<file path="src/rtl/peripheral_display_7seg_n_pkg.sv">
// display_pkg: register map, CTRL field positions, converter states and segment glyphs
// Segment vectors are active-low, bit 0 = a ... bit 6 = g.
package display_pkg;
  localparam logic [1:0] ADDR_DATA = 2'd0;
  localparam logic [1:0] ADDR_CTRL = 2'd1;
  localparam logic [1:0] ADDR_STATUS = 2'd2;
  localparam logic [1:0] ADDR_RSVD = 2'd3;
  localparam int CTRL_NUMS = 0;
  localparam int CTRL_DOTS = 8;
  localparam int CTRL_FMT = 16;
  localparam int CTRL_BLINK = 17;
  localparam int CTRL_BRIGHT = 18;
  localparam logic [6:0] SEG_BLANK = 7'h7F;
  localparam logic [6:0] SEG_DASH = 7'h3F;
  typedef enum logic {CONV_IDLE, CONV_RUN} conv_state_t;
  function automatic logic [6:0] glyph(input logic [3:0] n);
    case (n)
      4'h0: return 7'h40;
      4'h1: return 7'h79;
      4'h2: return 7'h24;
      4'h3: return 7'h30;
      4'h4: return 7'h19;
      4'h5: return 7'h12;
      4'h6: return 7'h02;
      4'h7: return 7'h78;
      4'h8: return 7'h00;
      4'h9: return 7'h10;
      4'hA: return 7'h08;
      4'hB: return 7'h03;
      4'hC: return 7'h46;
      4'hD: return 7'h21;
      4'hE: return 7'h06;
      default: return 7'h0E;
    endcase
  endfunction
  function automatic int pow10(input int n);
    int r;
    r = 1;
    for (int i = 0; i < n; i++) r = r * 10;
    return r;
  endfunction
endpackage

</file>
<file path="src/rtl/peripheral_display_7seg_n_if.sv">
// peripheral_display_7seg_n_if: register bus (addr, WD, WE in; RD out of the slave)
interface peripheral_display_7seg_n_if;
  logic [1:0] addr;
  logic [31:0] WD;
  logic WE;
  logic [31:0] RD;
  modport master(output addr, WD, WE, input RD);
  modport slave(input addr, WD, WE, output RD);
endinterface

</file>
<file path="src/rtl/peripheral_display_7seg_n_bin_to_bcd_seq.sv">
// bin_to_bcd_seq: double-dabble, one input bit per cycle, 4*N_DIGITS cycles per conversion
// Ports: clk, rst; start + value load (restarts if busy); busy; done pulses on the last
// step while bcd/overflow carry the finished result for the caller to latch.
module bin_to_bcd_seq import display_pkg::*; #(
  parameter int N_DIGITS = 8
) (
  input  logic clk,
  input  logic rst,
  input  logic start,
  input  logic [4*N_DIGITS-1:0] value,
  output logic busy,
  output logic done,
  output logic overflow,
  output logic [4*N_DIGITS-1:0] bcd
);
  localparam int W = 4*N_DIGITS;
  localparam int CW = $clog2(W);
  localparam logic [31:0] LIMIT = 32'(pow10(N_DIGITS));
  conv_state_t state;
  logic [W-1:0] bin, work, adj;
  logic [CW-1:0] cnt;
  logic ovf_work;
  for (genvar d = 0; d < N_DIGITS; d++) begin : g_adj
    assign adj[4*d +: 4] = work[4*d +: 4] > 4'd4 ? work[4*d +: 4] + 4'd3 : work[4*d +: 4];
  end
  // Digits above N_DIGITS are dropped; overflow is decided from the input instead.
  assign bcd = {adj[W-2:0], bin[W-1]};
  assign busy = state == CONV_RUN;
  assign done = busy && cnt == CW'(W-1);
  assign overflow = ovf_work;
  always_ff @(posedge clk) begin
    if (rst) begin
      state <= CONV_IDLE;
      bin <= '0;
      work <= '0;
      cnt <= '0;
      ovf_work <= 1'b0;
    end else if (start) begin
      state <= CONV_RUN;
      bin <= value;
      work <= '0;
      cnt <= '0;
      ovf_work <= 32'(value) >= LIMIT;
    end else if (busy) begin
      state <= done ? CONV_IDLE : CONV_RUN;
      bin <= bin << 1;
      work <= bcd;
      cnt <= cnt + 1'b1;
    end
  end
endmodule

</file>
<file path="src/rtl/peripheral_display_7seg_n.sv">
// peripheral_display_7seg_n: multiplexed N-digit 7-segment driver with raw/binary modes
// Ports: clk, rst; bus (slave: addr, WD, WE, RD); hex/hex_dot/hex_sel active-low pins.
module peripheral_display_7seg_n import display_pkg::*; #(
  parameter int N_DIGITS = 8,
  parameter int SCAN_DIV = 50000,
  parameter int BLINK_FRAMES = 64
) (
  input  logic clk,
  input  logic rst,
  peripheral_display_7seg_n_if.slave bus,
  output logic [6:0] hex,
  output logic hex_dot,
  output logic [N_DIGITS-1:0] hex_sel
);
  localparam int W = 4*N_DIGITS;
  localparam int SW = $clog2(SCAN_DIV);
  localparam int DW = $clog2(N_DIGITS);
  localparam int FW = $clog2(BLINK_FRAMES) + 1;
  localparam logic [7:0] EN_MASK = 8'((1 << N_DIGITS) - 1);
  localparam logic [20:0] CTRL_MASK = {3'b111, 2'b11, EN_MASK, EN_MASK};
  logic [W-1:0] data, new_data, conv_bcd, bcd_res, shown;
  logic [20:0] ctrl, new_ctrl;
  logic [7:0] nums_en, dots_en;
  logic [31:0] thr;
  logic [SW-1:0] scan_cnt;
  logic [DW-1:0] digit;
  logic [FW-1:0] frame_cnt;
  logic [3:0] nib;
  logic phase, wr_data, wr_ctrl, start, fmt, conv_busy, conv_done, conv_ovf, ovf_res;
  logic scan_wrap, digit_wrap, frame_wrap, blank, lit, on, dot_on;
  assign wr_data = bus.WE && bus.addr == ADDR_DATA;
  assign wr_ctrl = bus.WE && bus.addr == ADDR_CTRL;
  assign new_data = wr_data ? bus.WD[W-1:0] : data;
  assign new_ctrl = wr_ctrl ? bus.WD[20:0] & CTRL_MASK : ctrl;
  // The converter loads the post-write DATA so a CTRL write converts the stored value.
  assign start = (wr_data || wr_ctrl) && new_ctrl[CTRL_FMT];
  assign fmt = ctrl[CTRL_FMT];
  assign nums_en = ctrl[CTRL_NUMS +: 8];
  assign dots_en = ctrl[CTRL_DOTS +: 8];
  assign bus.RD = rst ? '0 :
                  bus.addr == ADDR_DATA ? 32'(data) :
                  bus.addr == ADDR_CTRL ? 32'(ctrl) :
                  bus.addr == ADDR_STATUS ? {30'b0, fmt && ovf_res, conv_busy} : '0;
  bin_to_bcd_seq #(.N_DIGITS(N_DIGITS)) conv (
    .clk(clk), .rst(rst), .start(start), .value(new_data),
    .busy(conv_busy), .done(conv_done), .overflow(conv_ovf), .bcd(conv_bcd)
  );
  assign scan_wrap = scan_cnt == SW'(SCAN_DIV - 1);
  assign digit_wrap = digit == DW'(N_DIGITS - 1);
  assign frame_wrap = frame_cnt == FW'(BLINK_FRAMES - 1);
  assign shown = fmt ? bcd_res : data;
  assign nib = shown[{digit, 2'b00} +: 4];
  assign thr = 32'((32'(ctrl[CTRL_BRIGHT +: 3]) + 32'd1) * SCAN_DIV) >> 3;
  assign lit = 32'(scan_cnt) < thr;
  assign blank = ctrl[CTRL_BLINK] && phase;
  assign on = lit && nums_en[digit] && !blank;
  assign dot_on = lit && dots_en[digit] && !blank;
  always_ff @(posedge clk) begin
    if (rst) begin
      data <= '0;
      ctrl <= '0;
      bcd_res <= '0;
      ovf_res <= 1'b0;
      scan_cnt <= '0;
      digit <= '0;
      frame_cnt <= '0;
      phase <= 1'b0;
      hex <= SEG_BLANK;
      hex_dot <= 1'b1;
      hex_sel <= '1;
    end else begin
      data <= new_data;
      ctrl <= new_ctrl;
      if (conv_done) begin
        bcd_res <= conv_bcd;
        ovf_res <= conv_ovf;
      end
      scan_cnt <= scan_wrap ? '0 : scan_cnt + 1'b1;
      if (scan_wrap) begin
        digit <= digit_wrap ? '0 : digit + 1'b1;
        if (digit_wrap) begin
          frame_cnt <= frame_wrap ? '0 : frame_cnt + 1'b1;
          phase <= phase ^ frame_wrap;
        end
      end
      hex <= on ? (fmt && ovf_res ? SEG_DASH : glyph(nib)) : SEG_BLANK;
      hex_dot <= !dot_on;
      hex_sel <= on ? ~(N_DIGITS'(1) << digit) : '1;
    end
  end
endmodule

</file>
<file path="src/flat_wrapper.sv">
// flat-port wrapper written by rule: the top's interface ports become plain ports
module peripheral_display_7seg_n_flat import display_pkg::*;
#(
  parameter int N_DIGITS = 8,
  parameter int SCAN_DIV = 50000,
  parameter int BLINK_FRAMES = 64
)
  (clk, rst, hex, hex_dot, hex_sel, bus_addr, bus_WD, bus_WE, bus_RD);
  peripheral_display_7seg_n_if bus_i ();
  input  logic clk;
  input  logic rst;
  output logic [6:0] hex;
  output logic hex_dot;
  output logic [N_DIGITS-1:0] hex_sel;
  input wire logic [$bits(bus_i.addr)-1:0] bus_addr;
  input wire logic [$bits(bus_i.WD)-1:0] bus_WD;
  input wire logic [$bits(bus_i.WE)-1:0] bus_WE;
  output wire logic [$bits(bus_i.RD)-1:0] bus_RD;
  assign bus_i.addr = bus_addr;
  assign bus_i.WD = bus_WD;
  assign bus_i.WE = bus_WE;
  assign bus_RD = bus_i.RD;
  peripheral_display_7seg_n #(.N_DIGITS(N_DIGITS), .SCAN_DIV(SCAN_DIV), .BLINK_FRAMES(BLINK_FRAMES)) u_core (.clk(clk), .rst(rst), .bus(bus_i), .hex(hex), .hex_dot(hex_dot), .hex_sel(hex_sel));
endmodule
</file>
<file path="config.mk">
export PLATFORM = asap7
export DESIGN_NAME = peripheral_display_7seg_n_flat
export DESIGN_NICKNAME = d
export VERILOG_FILES = /design/src/rtl/peripheral_display_7seg_n_pkg.sv /design/src/rtl/peripheral_display_7seg_n_if.sv /design/src/rtl/peripheral_display_7seg_n_bin_to_bcd_seq.sv /design/src/rtl/peripheral_display_7seg_n.sv /design/src/flat_wrapper.sv
export SDC_FILE = /design/constraint.sdc
export NUM_CORES = 1
export LEC_CHECK = 0
export BUFFER_PORTS_ARGS = -buffer_cell BUFx2_ASAP7_75t_R
export CAP_MARGIN = 20
export CORE_ASPECT_RATIO = 1.2
export CORE_UTILIZATION = 30
export CORNER = BC
export DETAILED_ROUTE_END_ITERATION = 7
export PLACE_DENSITY_LB_ADDON = 0.2
export SLEW_MARGIN = 10
export SYNTH_ARGS = -nofsm -noshare
export SYNTH_HDL_FRONTEND = slang
export SYNTH_SLANG_ARGS = --single-unit
</file>
<file path="constraint.sdc">
# times in ps, capacitances in fF
create_clock -name clk -period 520 [get_ports clk]
set_input_delay 26 -clock clk [delete_from_list [all_inputs] [get_ports clk]]
set_output_delay 26 -clock clk [all_outputs]
set_load 0.5 [all_outputs]
</file>
==> out/results.tsv, run 1 <==
metric	value	unit
Post-CTS Resized	0	
synthesized net count	1279	
pwr dens	8420	nW/µm²
Finish-stage setup viols	0	
CTS Buffer Depth	2	
FFs w/ async S/R, synth	0	
Root Buffer	BUFx8	
Tot GR Track Use	0.07573	
sequence of cells on the critical path	INVx1 -> AND3x1 -> OA21x2 -> BUFx2	
crit path DAT	342	ps
maxcap violations	0	
worst r2r src	u_core.ctrl[19]	
Setup crit end kind	primary output	
H-Tree Depth	4	
VDD IR max	0.003267	V
syn avg cell area	0.1274	µm²
Post-synth top flop	DFFHQNx1	
measured slew at the worst slew-check pin	212.1	ps
status	finished, final reports clean	
die height	27.15	µm
Ant. Diodes	0	
DR vias/cell	7.585	
CTS Buf Count	17	
drt pass-1 iters	4	
drt first-iter violations	256	
Worst-Skew Late Latency	64	ps
Worst-path clk slew	13	ps
Yosys warning total	1	
cell area after synthesis	158.2	µm²
share of layout cells above drive strength 1	0.3904	
TritonCTS clock tree	done	
DRT antenna net count	0	
drt wl/cell	2.634	µm
RSZ-0062 raised after global routing	no	
worst hold start	bus_WD[29]	
drt drc	0	
Startpoint Class	flop	
fillcell total	2434	
Sink Count	200	
GPL Wtd Cong	0.5753	
Min-Delay Path Class	primary input to flop	
endpoints failing hold	0	
IO buf count	84	
total power	1479	µW
Crit Path Category	flop to primary output	
CP Data Required Time	494	ps
Vias	11320	
num rows	92	
Max Clock Freq	2716	MHz
# IOs	85	
crit-path max FO	40	
core footprint	519.1	µm²
post-route minimum period	368.2	ps
first-pass GRT wire length	5.883	mm
final net count	1333	
Slew Viols, Final	0	
cell family contributing the most delay on the critical path	buffers and inverters	
GRT overflow	0	
Cells after Synth	1242	
post-synthesis sequential area ratio	0.3687	
Final HPWL DP	2.826	mm
FF+latch count, synth	200	
Die ar.	623.5	µm²
Buf+Inv Stages, Crit Path	2	
LEAKAGE	0.1151	µW
area grow syn2layout	11.02	%
Initial Util	0.3047	
CP max-delay cell	INVx1	
pin count of the biggest net entering global routing	51	
worst rel slew slack	0.3372	
Total Neg Setup Slack	0	ps
CP Launch Point	u_core.conv.busy	
Die Span X	22.96	µm
slowest cell delay on critical path	111	ps
period utilization	0.7081	
vias in the first global route	10310	
commonest cells after routing, fill and taps aside	DFFHQNx1, NAND2x1, BUFx2	
leading cell type in the layout, fill and taps excluded	DFFHQNx1	
Clock Skew	7.696	ps
count of cell types in the netlist	39	
Total Routed Length	3.933	mm
[repair_timing]
item,CTS,global route
hold buffers,53,0
setup buffers,0,0
endpoints found under the hold margin,60,0
[tightest hold or removal path, cell delays in order]
cell and delay, ps:
BUFx2 11, AND2x2 14, AO21x1 15, AND2x2 15
[synthesized netlist by cell type (all sizes together), types with 41 or more instances]
cell type / n / share of area
OA211: 125 / 0.092
NOR2: 44 / 0.024
OA21: 41 / 0.026
NAND2: 176 / 0.097
DFFHQN: 200 / 0.37
INV: 94 / 0.026
AND2: 54 / 0.030
OR3: 47 / 0.026
OR2: 41 / 0.023
AND3: 44 / 0.024
AO21: 72 / 0.040
BUF: 114 / 0.053
[worst paths after layout]
| kind | endpoint | slack, ps | depth (start not counted) |
|---|---|---|---|
| worst min-delay path | u_core.data[29] | 4 | 4 |
| worst min register to register | u_core.bcd_res[7] | 41 | 1 |
| worst max-delay path | bus_RD[0] | 152 | 4 |
| worst max register to register | u_core.hex_sel[4] | 170 | 8 |
[layout make-up]
| class | instances | area [µm²] | area share |
|---|---|---|---|
| well taps | 184 | 5.365 | 0.03055 |
| inverters | 94 | 4.126 | 0.02349 |
| clock inverters | 9 | 2.027 | 0.01154 |
| flip-flops and latches | 200 | 58.33 | 0.3321 |
| repair buffers | 149 | 11.04 | 0.06284 |
| multi-input cells | 834 | 87.33 | 0.4973 |
| clock buffers | 23 | 7.407 | 0.04217 |
[flip-flops by register name (all words and copies together), names as in the netlist, 3 cells and up]
signal            count
u_core.digit          3
u_core.data          32
u_core.scan_cnt      16
u_core.ctrl          21
u_core.frame_cnt      7
u_core.hex_sel        8
u_core.hex            7
u_core.bcd_res       32
u_core.conv.bin      32
u_core.conv.cnt       5
u_core.conv.work     32
[routing by layer]
layer,vias up,track usage,share of wire,wire length (µm)
M2,6435,0.1716,0.41,1631
M3,406,0.1623,0.52,2039
M6,0,0,0,0
M5,0,0.01866,0.021,82
M7,-,0,0,0
M1,4402,-,-,-
M4,81,0.01290,0.046,180
[logic make-up after synthesis]
group	synth area share
simple gates	0.2476
compound gates	0.2787
flops	0.3687
xor+xnor	0.02240
fa+ha+maj	0.003318
buf+inv	0.07926
[report_power, final]
part	internal, µW	switching, µW	leakage [µW]
registers	608	25.5	0.0323
clock network	428	268	0.00830
logic	76.6	72.4	0.0745
[stage by stage]
stage	hold WS [ps]	cells	area [µm²]	utilization	setup WS, ps
after floorplan	37.08	1242	158.2	-	239.3
after global placement	40.51	1408	162.3	0.3127	172.1
after detailed placement	40.18	1408	162.3	0.3127	170.1
after CTS	1.179	1493	175.6	0.3383	148.4
after global routing	2.728	1493	175.6	0.3383	135.5
final	3.705	1493	175.6	0.3383	151.8
No activity file was read; power rests on OpenSTA's default activity.
==> run 2: changes to the inputs <==
==> constraint.sdc (replaced) <==
# times in ps, capacitances in fF
create_clock -name clk -period 350 [get_ports clk]
set_input_delay 17.5 -clock clk [delete_from_list [all_inputs] [get_ports clk]]
set_output_delay 17.5 -clock clk [all_outputs]
set_load 0.5 [all_outputs]
==> out/results.tsv, run 2 (synthesis gave the netlist of run 1 again) <==
metric	value	unit
status	finished, final reports clean	
CP Data Required Time	408	ps
hold bufs inserted after CTS	82	
Max Clock Freq	3268	MHz
M3 wire len	1.968	mm
drt drc	0	
endpoints failing hold	0	
vias in the first global route	10470	
CP max-delay cell	OA211x2	
Worst-Skew Late Latency	64	ps
drt pass-1 iters	4	
total power	2188	µW
Finish-stage setup viols	0	
Worst-path clk slew	13	ps
pwr dens	12250	nW/µm²
Post-CTS Resized	0	
Slew Viols, Final	0	
GPL Wtd Cong	0.5653	
crit-path max FO	16	
num rows	92	
H-Tree Depth	4	
Crit Path Category	flop to flop	
Min-Delay Path Class	primary input to flop	
GRT overflow	0	
share of layout cells above drive strength 1	0.4119	
fillcell total	2496	
CTS Buffer Depth	2	
Setup crit end kind	flop	
leading cell type in the layout, fill and taps excluded	DFFHQNx1	
TritonCTS clock tree	done	
crit path DAT	364	ps
DRT antenna net count	0	
M4 wire len	194	µm
period utilization	0.8744	
die height	27.15	µm
area grow syn2layout	12.95	%
core footprint	519.1	µm²
Die ar.	623.5	µm²
sequence of cells on the critical path	INVx1 -> OA211x2 -> OA33x2 -> AO22x1 -> OA211x2 -> AO32x1 -> OR4x1	
CTS Buf Count	17	
final net count	1381	
maxcap violations	0	
measured slew at the worst slew-check pin	165.9	ps
Startpoint Class	flop	
pin count of the biggest net entering global routing	74	
CP most frequent cell	OA211x2	
M2 Wirelength	1.663	mm
Buf+Inv Stages, Crit Path	1	
Root Buffer	BUFx8	
Tot GR Track Use	0.07623	
LEAKAGE	0.1194	µW
drt first-iter violations	238	
Min Hold Slack	4.428	ps
IO buf count	84	
Clock Skew	6.702	ps
Post-CTS Setup Inserts	0	
Total Neg Setup Slack	0	ps
slowest cell delay on critical path	49	ps
DR vias/cell	7.485	
RSZ-0062 raised after global routing	no	
VDD IR max	0.005237	V
Initial Util	0.3047	
Die Span X	22.96	µm
drt wl/cell	2.544	µm
commonest cells after routing, fill and taps aside	DFFHQNx1, NAND2x1, BUFx2	
cell family contributing the most delay on the critical path	compound AO/OA/AOI/OAI gates	
Sink Count	200	
worst rel slew slack	0.4816	
Ant. Diodes	0	
Total Routed Length	3.921	mm
post-route minimum period	306.0	ps
Final HPWL DP	2.764	mm
register-to-register setup slack	44	ps
Vias	11540	
# IOs	85	
first-pass GRT wire length	5.925	mm
==> run 2: worst min-delay path, delay by kind of cell <==
kind / cells / cell delay (ps)
buf+inv: 3 / 38
compound gates: 1 / 22
==> run 2: stage by stage <==
| stage | setup slack, ps | util | cell area [µm²] | instances |
|---|---|---|---|---|
| detailed placement | 41.95 | 0.3164 | 164.2 | 1427 |
| CTS | 45.37 | 0.3442 | 178.7 | 1541 |
| global route | 34.71 | 0.3442 | 178.7 | 1541 |
| finish | 43.97 | 0.3442 | 178.7 | 1541 |
| global placement | 45.87 | 0.3164 | 164.2 | 1427 |
| floorplan | 69.27 | - | 158.2 | 1242 |
==> run 2: power by group <==
group / internal, µW / switching, µW / total (µW) / leakage (µW)
Clock: 619 / 398 / 1020 / 0.00817
Sequential: 903 / 32.0 / 935 / 0.0323
Combinational: 121 / 115 / 236 / 0.0789
==> run 2: final timing paths <==
| check | start | end | cells past startpoint |
|---|---|---|---|
| hold / removal | bus_WD[9] | u_core.data[9] | 4 |
| setup / recovery | u_core.digit[0] | u_core.hex[0] | 7 |
| setup reg to reg | u_core.digit[0] | u_core.hex[0] | 7 |
| hold reg to reg | u_core.bcd_res[7] | u_core.bcd_res[7] | 1 |
==> run 2: final cells by class <==
type | instances | area, µm² | area share
multi-input combinational | 834 | 87.33 | 0.4888
sequential | 200 | 58.33 | 0.3265
timing repair buffer | 197 | 15.05 | 0.08421
clock buffer | 22 | 7.173 | 0.04015
tap | 184 | 5.365 | 0.03003
inverter | 94 | 4.126 | 0.02309
clock inverter | 10 | 1.298 | 0.007262
==> run 2: routing by layer <==
metal | vias to the layer above | share of wire | global-route usage
M1 | 4499 | - | -
M2 | 6513 | 0.42 | 0.1760
M3 | 450 | 0.50 | 0.1572
M4 | 73 | 0.049 | 0.01537
M5 | 0 | 0.024 | 0.02066
M6 | 0 | 0 | 0
M7 | - | 0 | 0
==> run 3: changes to the inputs <==
--- a/config.mk
+++ b/config.mk
@@ -5,6 +5,7 @@
 export SDC_FILE = /design/constraint.sdc
 export NUM_CORES = 1
 export LEC_CHECK = 0
+export ABC_AREA = 1
 export BUFFER_PORTS_ARGS = -buffer_cell BUFx2_ASAP7_75t_R
 export CAP_MARGIN = 20
 export CORE_ASPECT_RATIO = 1.2
==> out/results.tsv, run 3 <==
metric	value	unit
Clock Skew	6.931	ps
top cells by area in the synthesized netlist	DFFHQNx1, NOR2x1, NAND2x1	
CTS Buffer Depth	2	
Multi-input gate area	92.34	µm²
CP max-delay cell	BUFx3	
PnR worst setup slack	50.96	ps
Total Neg Setup Slack	0	ps
slowest cell delay on critical path	55	ps
Crit Path Category	flop to primary output	
Tot GR Track Use	0.07411	
leading cell type in the layout, fill and taps excluded	NOR2x1	
drt wl/cell	2.304	µm
Total Routed Length	3.933	mm
pin count of the biggest net entering global routing	72	
DRT antenna net count	0	
Startpoint Class	flop	
vias in the first global route	10760	
Post-synth top flop	DFFHQNx1	
cell area after synthesis	167.3	µm²
num rows	95	
count of cell types in the netlist	38	
first-pass GRT wire length	5.998	mm
total power	2128	µW
share of layout cells above drive strength 1	0.3052	
crit path DAT	282	ps
commonest cells after routing, fill and taps aside	NOR2x1, DFFHQNx1, INVx1	
endpoints failing hold	0	
Cells after Synth	1384	
Worst-path clk slew	12	ps
top cells by count, synth	NOR2x1, DFFHQNx1, INVx1	
DR vias/cell	6.789	
area grow syn2layout	12.31	%
Finish-stage setup viols	0	
TritonCTS clock tree	done	
post-synthesis sequential area ratio	0.3487	
VDD IR max	0.006275	V
FFs w/ async S/R, synth	0	
# IOs	85	
R2R depth	11	
die height	27.87	µm
Min-Delay Path Class	primary input to flop	
pwr dens	11330	nW/µm²
Place WS	55.80	ps
drt pass-1 iters	4	
Storage cell area	58.33	µm²
synthesized net count	1421	
measured slew at the worst slew-check pin	197.1	ps
IO buf count	84	
worst r2r src	u_core.ctrl[19]	
Final HPWL DP	2.844	mm
CP Launch Point	u_core.conv.busy	
period utilization	0.8544	
cell with the most instances after synthesis	NOR2x1	
RSZ-0062 raised after global routing	no	
status	finished, final reports clean	
GPL Wtd Cong	0.5658	
fillcell total	2658	
Yosys warning total	1	
final net count	1541	
maxcap violations	0	
drt drc	0	
Post-CTS Setup Inserts	0	
Die Span X	23.55	µm
Max Clock Freq	3344	MHz
Slew Viols, Final	0	
Synth area leader	DFFHQNx1	
Ant. Diodes	0	
Worst-Skew Late Latency	64	ps
FF+latch count, synth	200	
GRT overflow	0	
core footprint	551.3	µm²
share of the synthesized area in the top cell type	0.3487	
Vias	11590	
Setup crit end kind	primary output	
hold path depth	4	
drt first-iter violations	201	
CTS Buf Count	17	
H-Tree Depth	4	
syn avg cell area	0.1209	µm²
worst hold start	bus_WD[6]	
post-route minimum period	299.0	ps
LEAKAGE	0.1229	µW
register-to-register setup slack	51	ps
reg2reg end	u_core.hex_sel[6]	
sequence of cells on the critical path	INVx2 -> BUFx3 -> AND3x1 -> AO221x1 -> AND2x2 -> BUFx2	
Die ar.	656.3	µm²
worst rel slew slack	0.3841	
Sink Count	200	
Root Buffer	BUFx8	
crit-path max FO	62	
worst hold endpoint	u_core.data[6]	
CP Data Required Time	333	ps
Initial Util	0.3034	
==> run 3: final cells by class <==
type	instances	area share
clock inverters	5	0.002561
multi-input cells	890	0.4915
flip-flops and latches	200	0.3105
well taps	190	0.02949
repair buffers	191	0.07707
inverters	204	0.04851
clock buffers	27	0.04028
==> run 3: what timing repair did <==
| item | CTS | global route |
|---|---|---|
| hold buffers | 78 | 3 |
| endpoints found under the hold margin | 83 | 3 |
| gates resized for setup | 0 | 0 |
==> run 3: critical path, delay by kind of cell, from the launching register on <==
family	cells	cell delay, ps
AOI/OAI and AO/OA	1	19
buffers and inverters	3	77
DFF	1	48
and+or+nand+nor	2	50
==> run 3: layer usage <==
metal  wire (µm)  GRT usage  up-vias
M5            95    0.01965        0
M4           211    0.01993       67
M3          1934     0.1478      382
M2          1692     0.1736     6397
M6             0          0        0
M1             -          -     4742
M7             0          0        -
==> run 3: kinds of logic (layout without fill, tap and decap cells) <==
| family | after synthesis | in the layout | synth area share |
|---|---|---|---|
| AOI/OAI and AO/OA | 386 | 386 | 0.2558 |
| xor gates and xnor gates | 32 | 32 | 0.03068 |
| adders and majority gates | 1 | 1 | 0.0007845 |
| buffers and inverters | 294 | 427 | 0.09929 |
| DFF | 200 | 200 | 0.3487 |
| and+or+nand+nor | 471 | 471 | 0.2647 |
==> run 3: per-stage QoR <==
stage | hold slack, ps | utilization | cell area, µm² | cells
global route | 0.3649 | 0.3408 | 187.8 | 1707
finish | 4.391 | 0.3408 | 187.8 | 1707
floorplan | 28.58 | - | 167.3 | 1384
CTS | 0.01041 | 0.3404 | 187.6 | 1704
detailed placement | 35.73 | 0.3154 | 173.9 | 1594
global placement | 35.39 | 0.3154 | 173.9 | 1594
==> run 3: worst max path at each step <==
stage | to | slack [ps] | cells past startpoint
after floorplan | u_core.hex[6] | 105 | 11
after global placement | u_core.hex[6] | 57 | 11
after detailed placement | u_core.hex_sel[3] | 56 | 11
after CTS | u_core.hex_sel[6] | 51 | 11
after global routing | u_core.hex_sel[6] | 36 | 11
final | bus_RD[0] | 51 | 6
==> run 3: power by group <==
group / switching, µW / internal [µW]
Combinational: 123 / 93.7
Sequential: 20.2 / 891
Clock: 371 / 630
Total: 514 / 1610
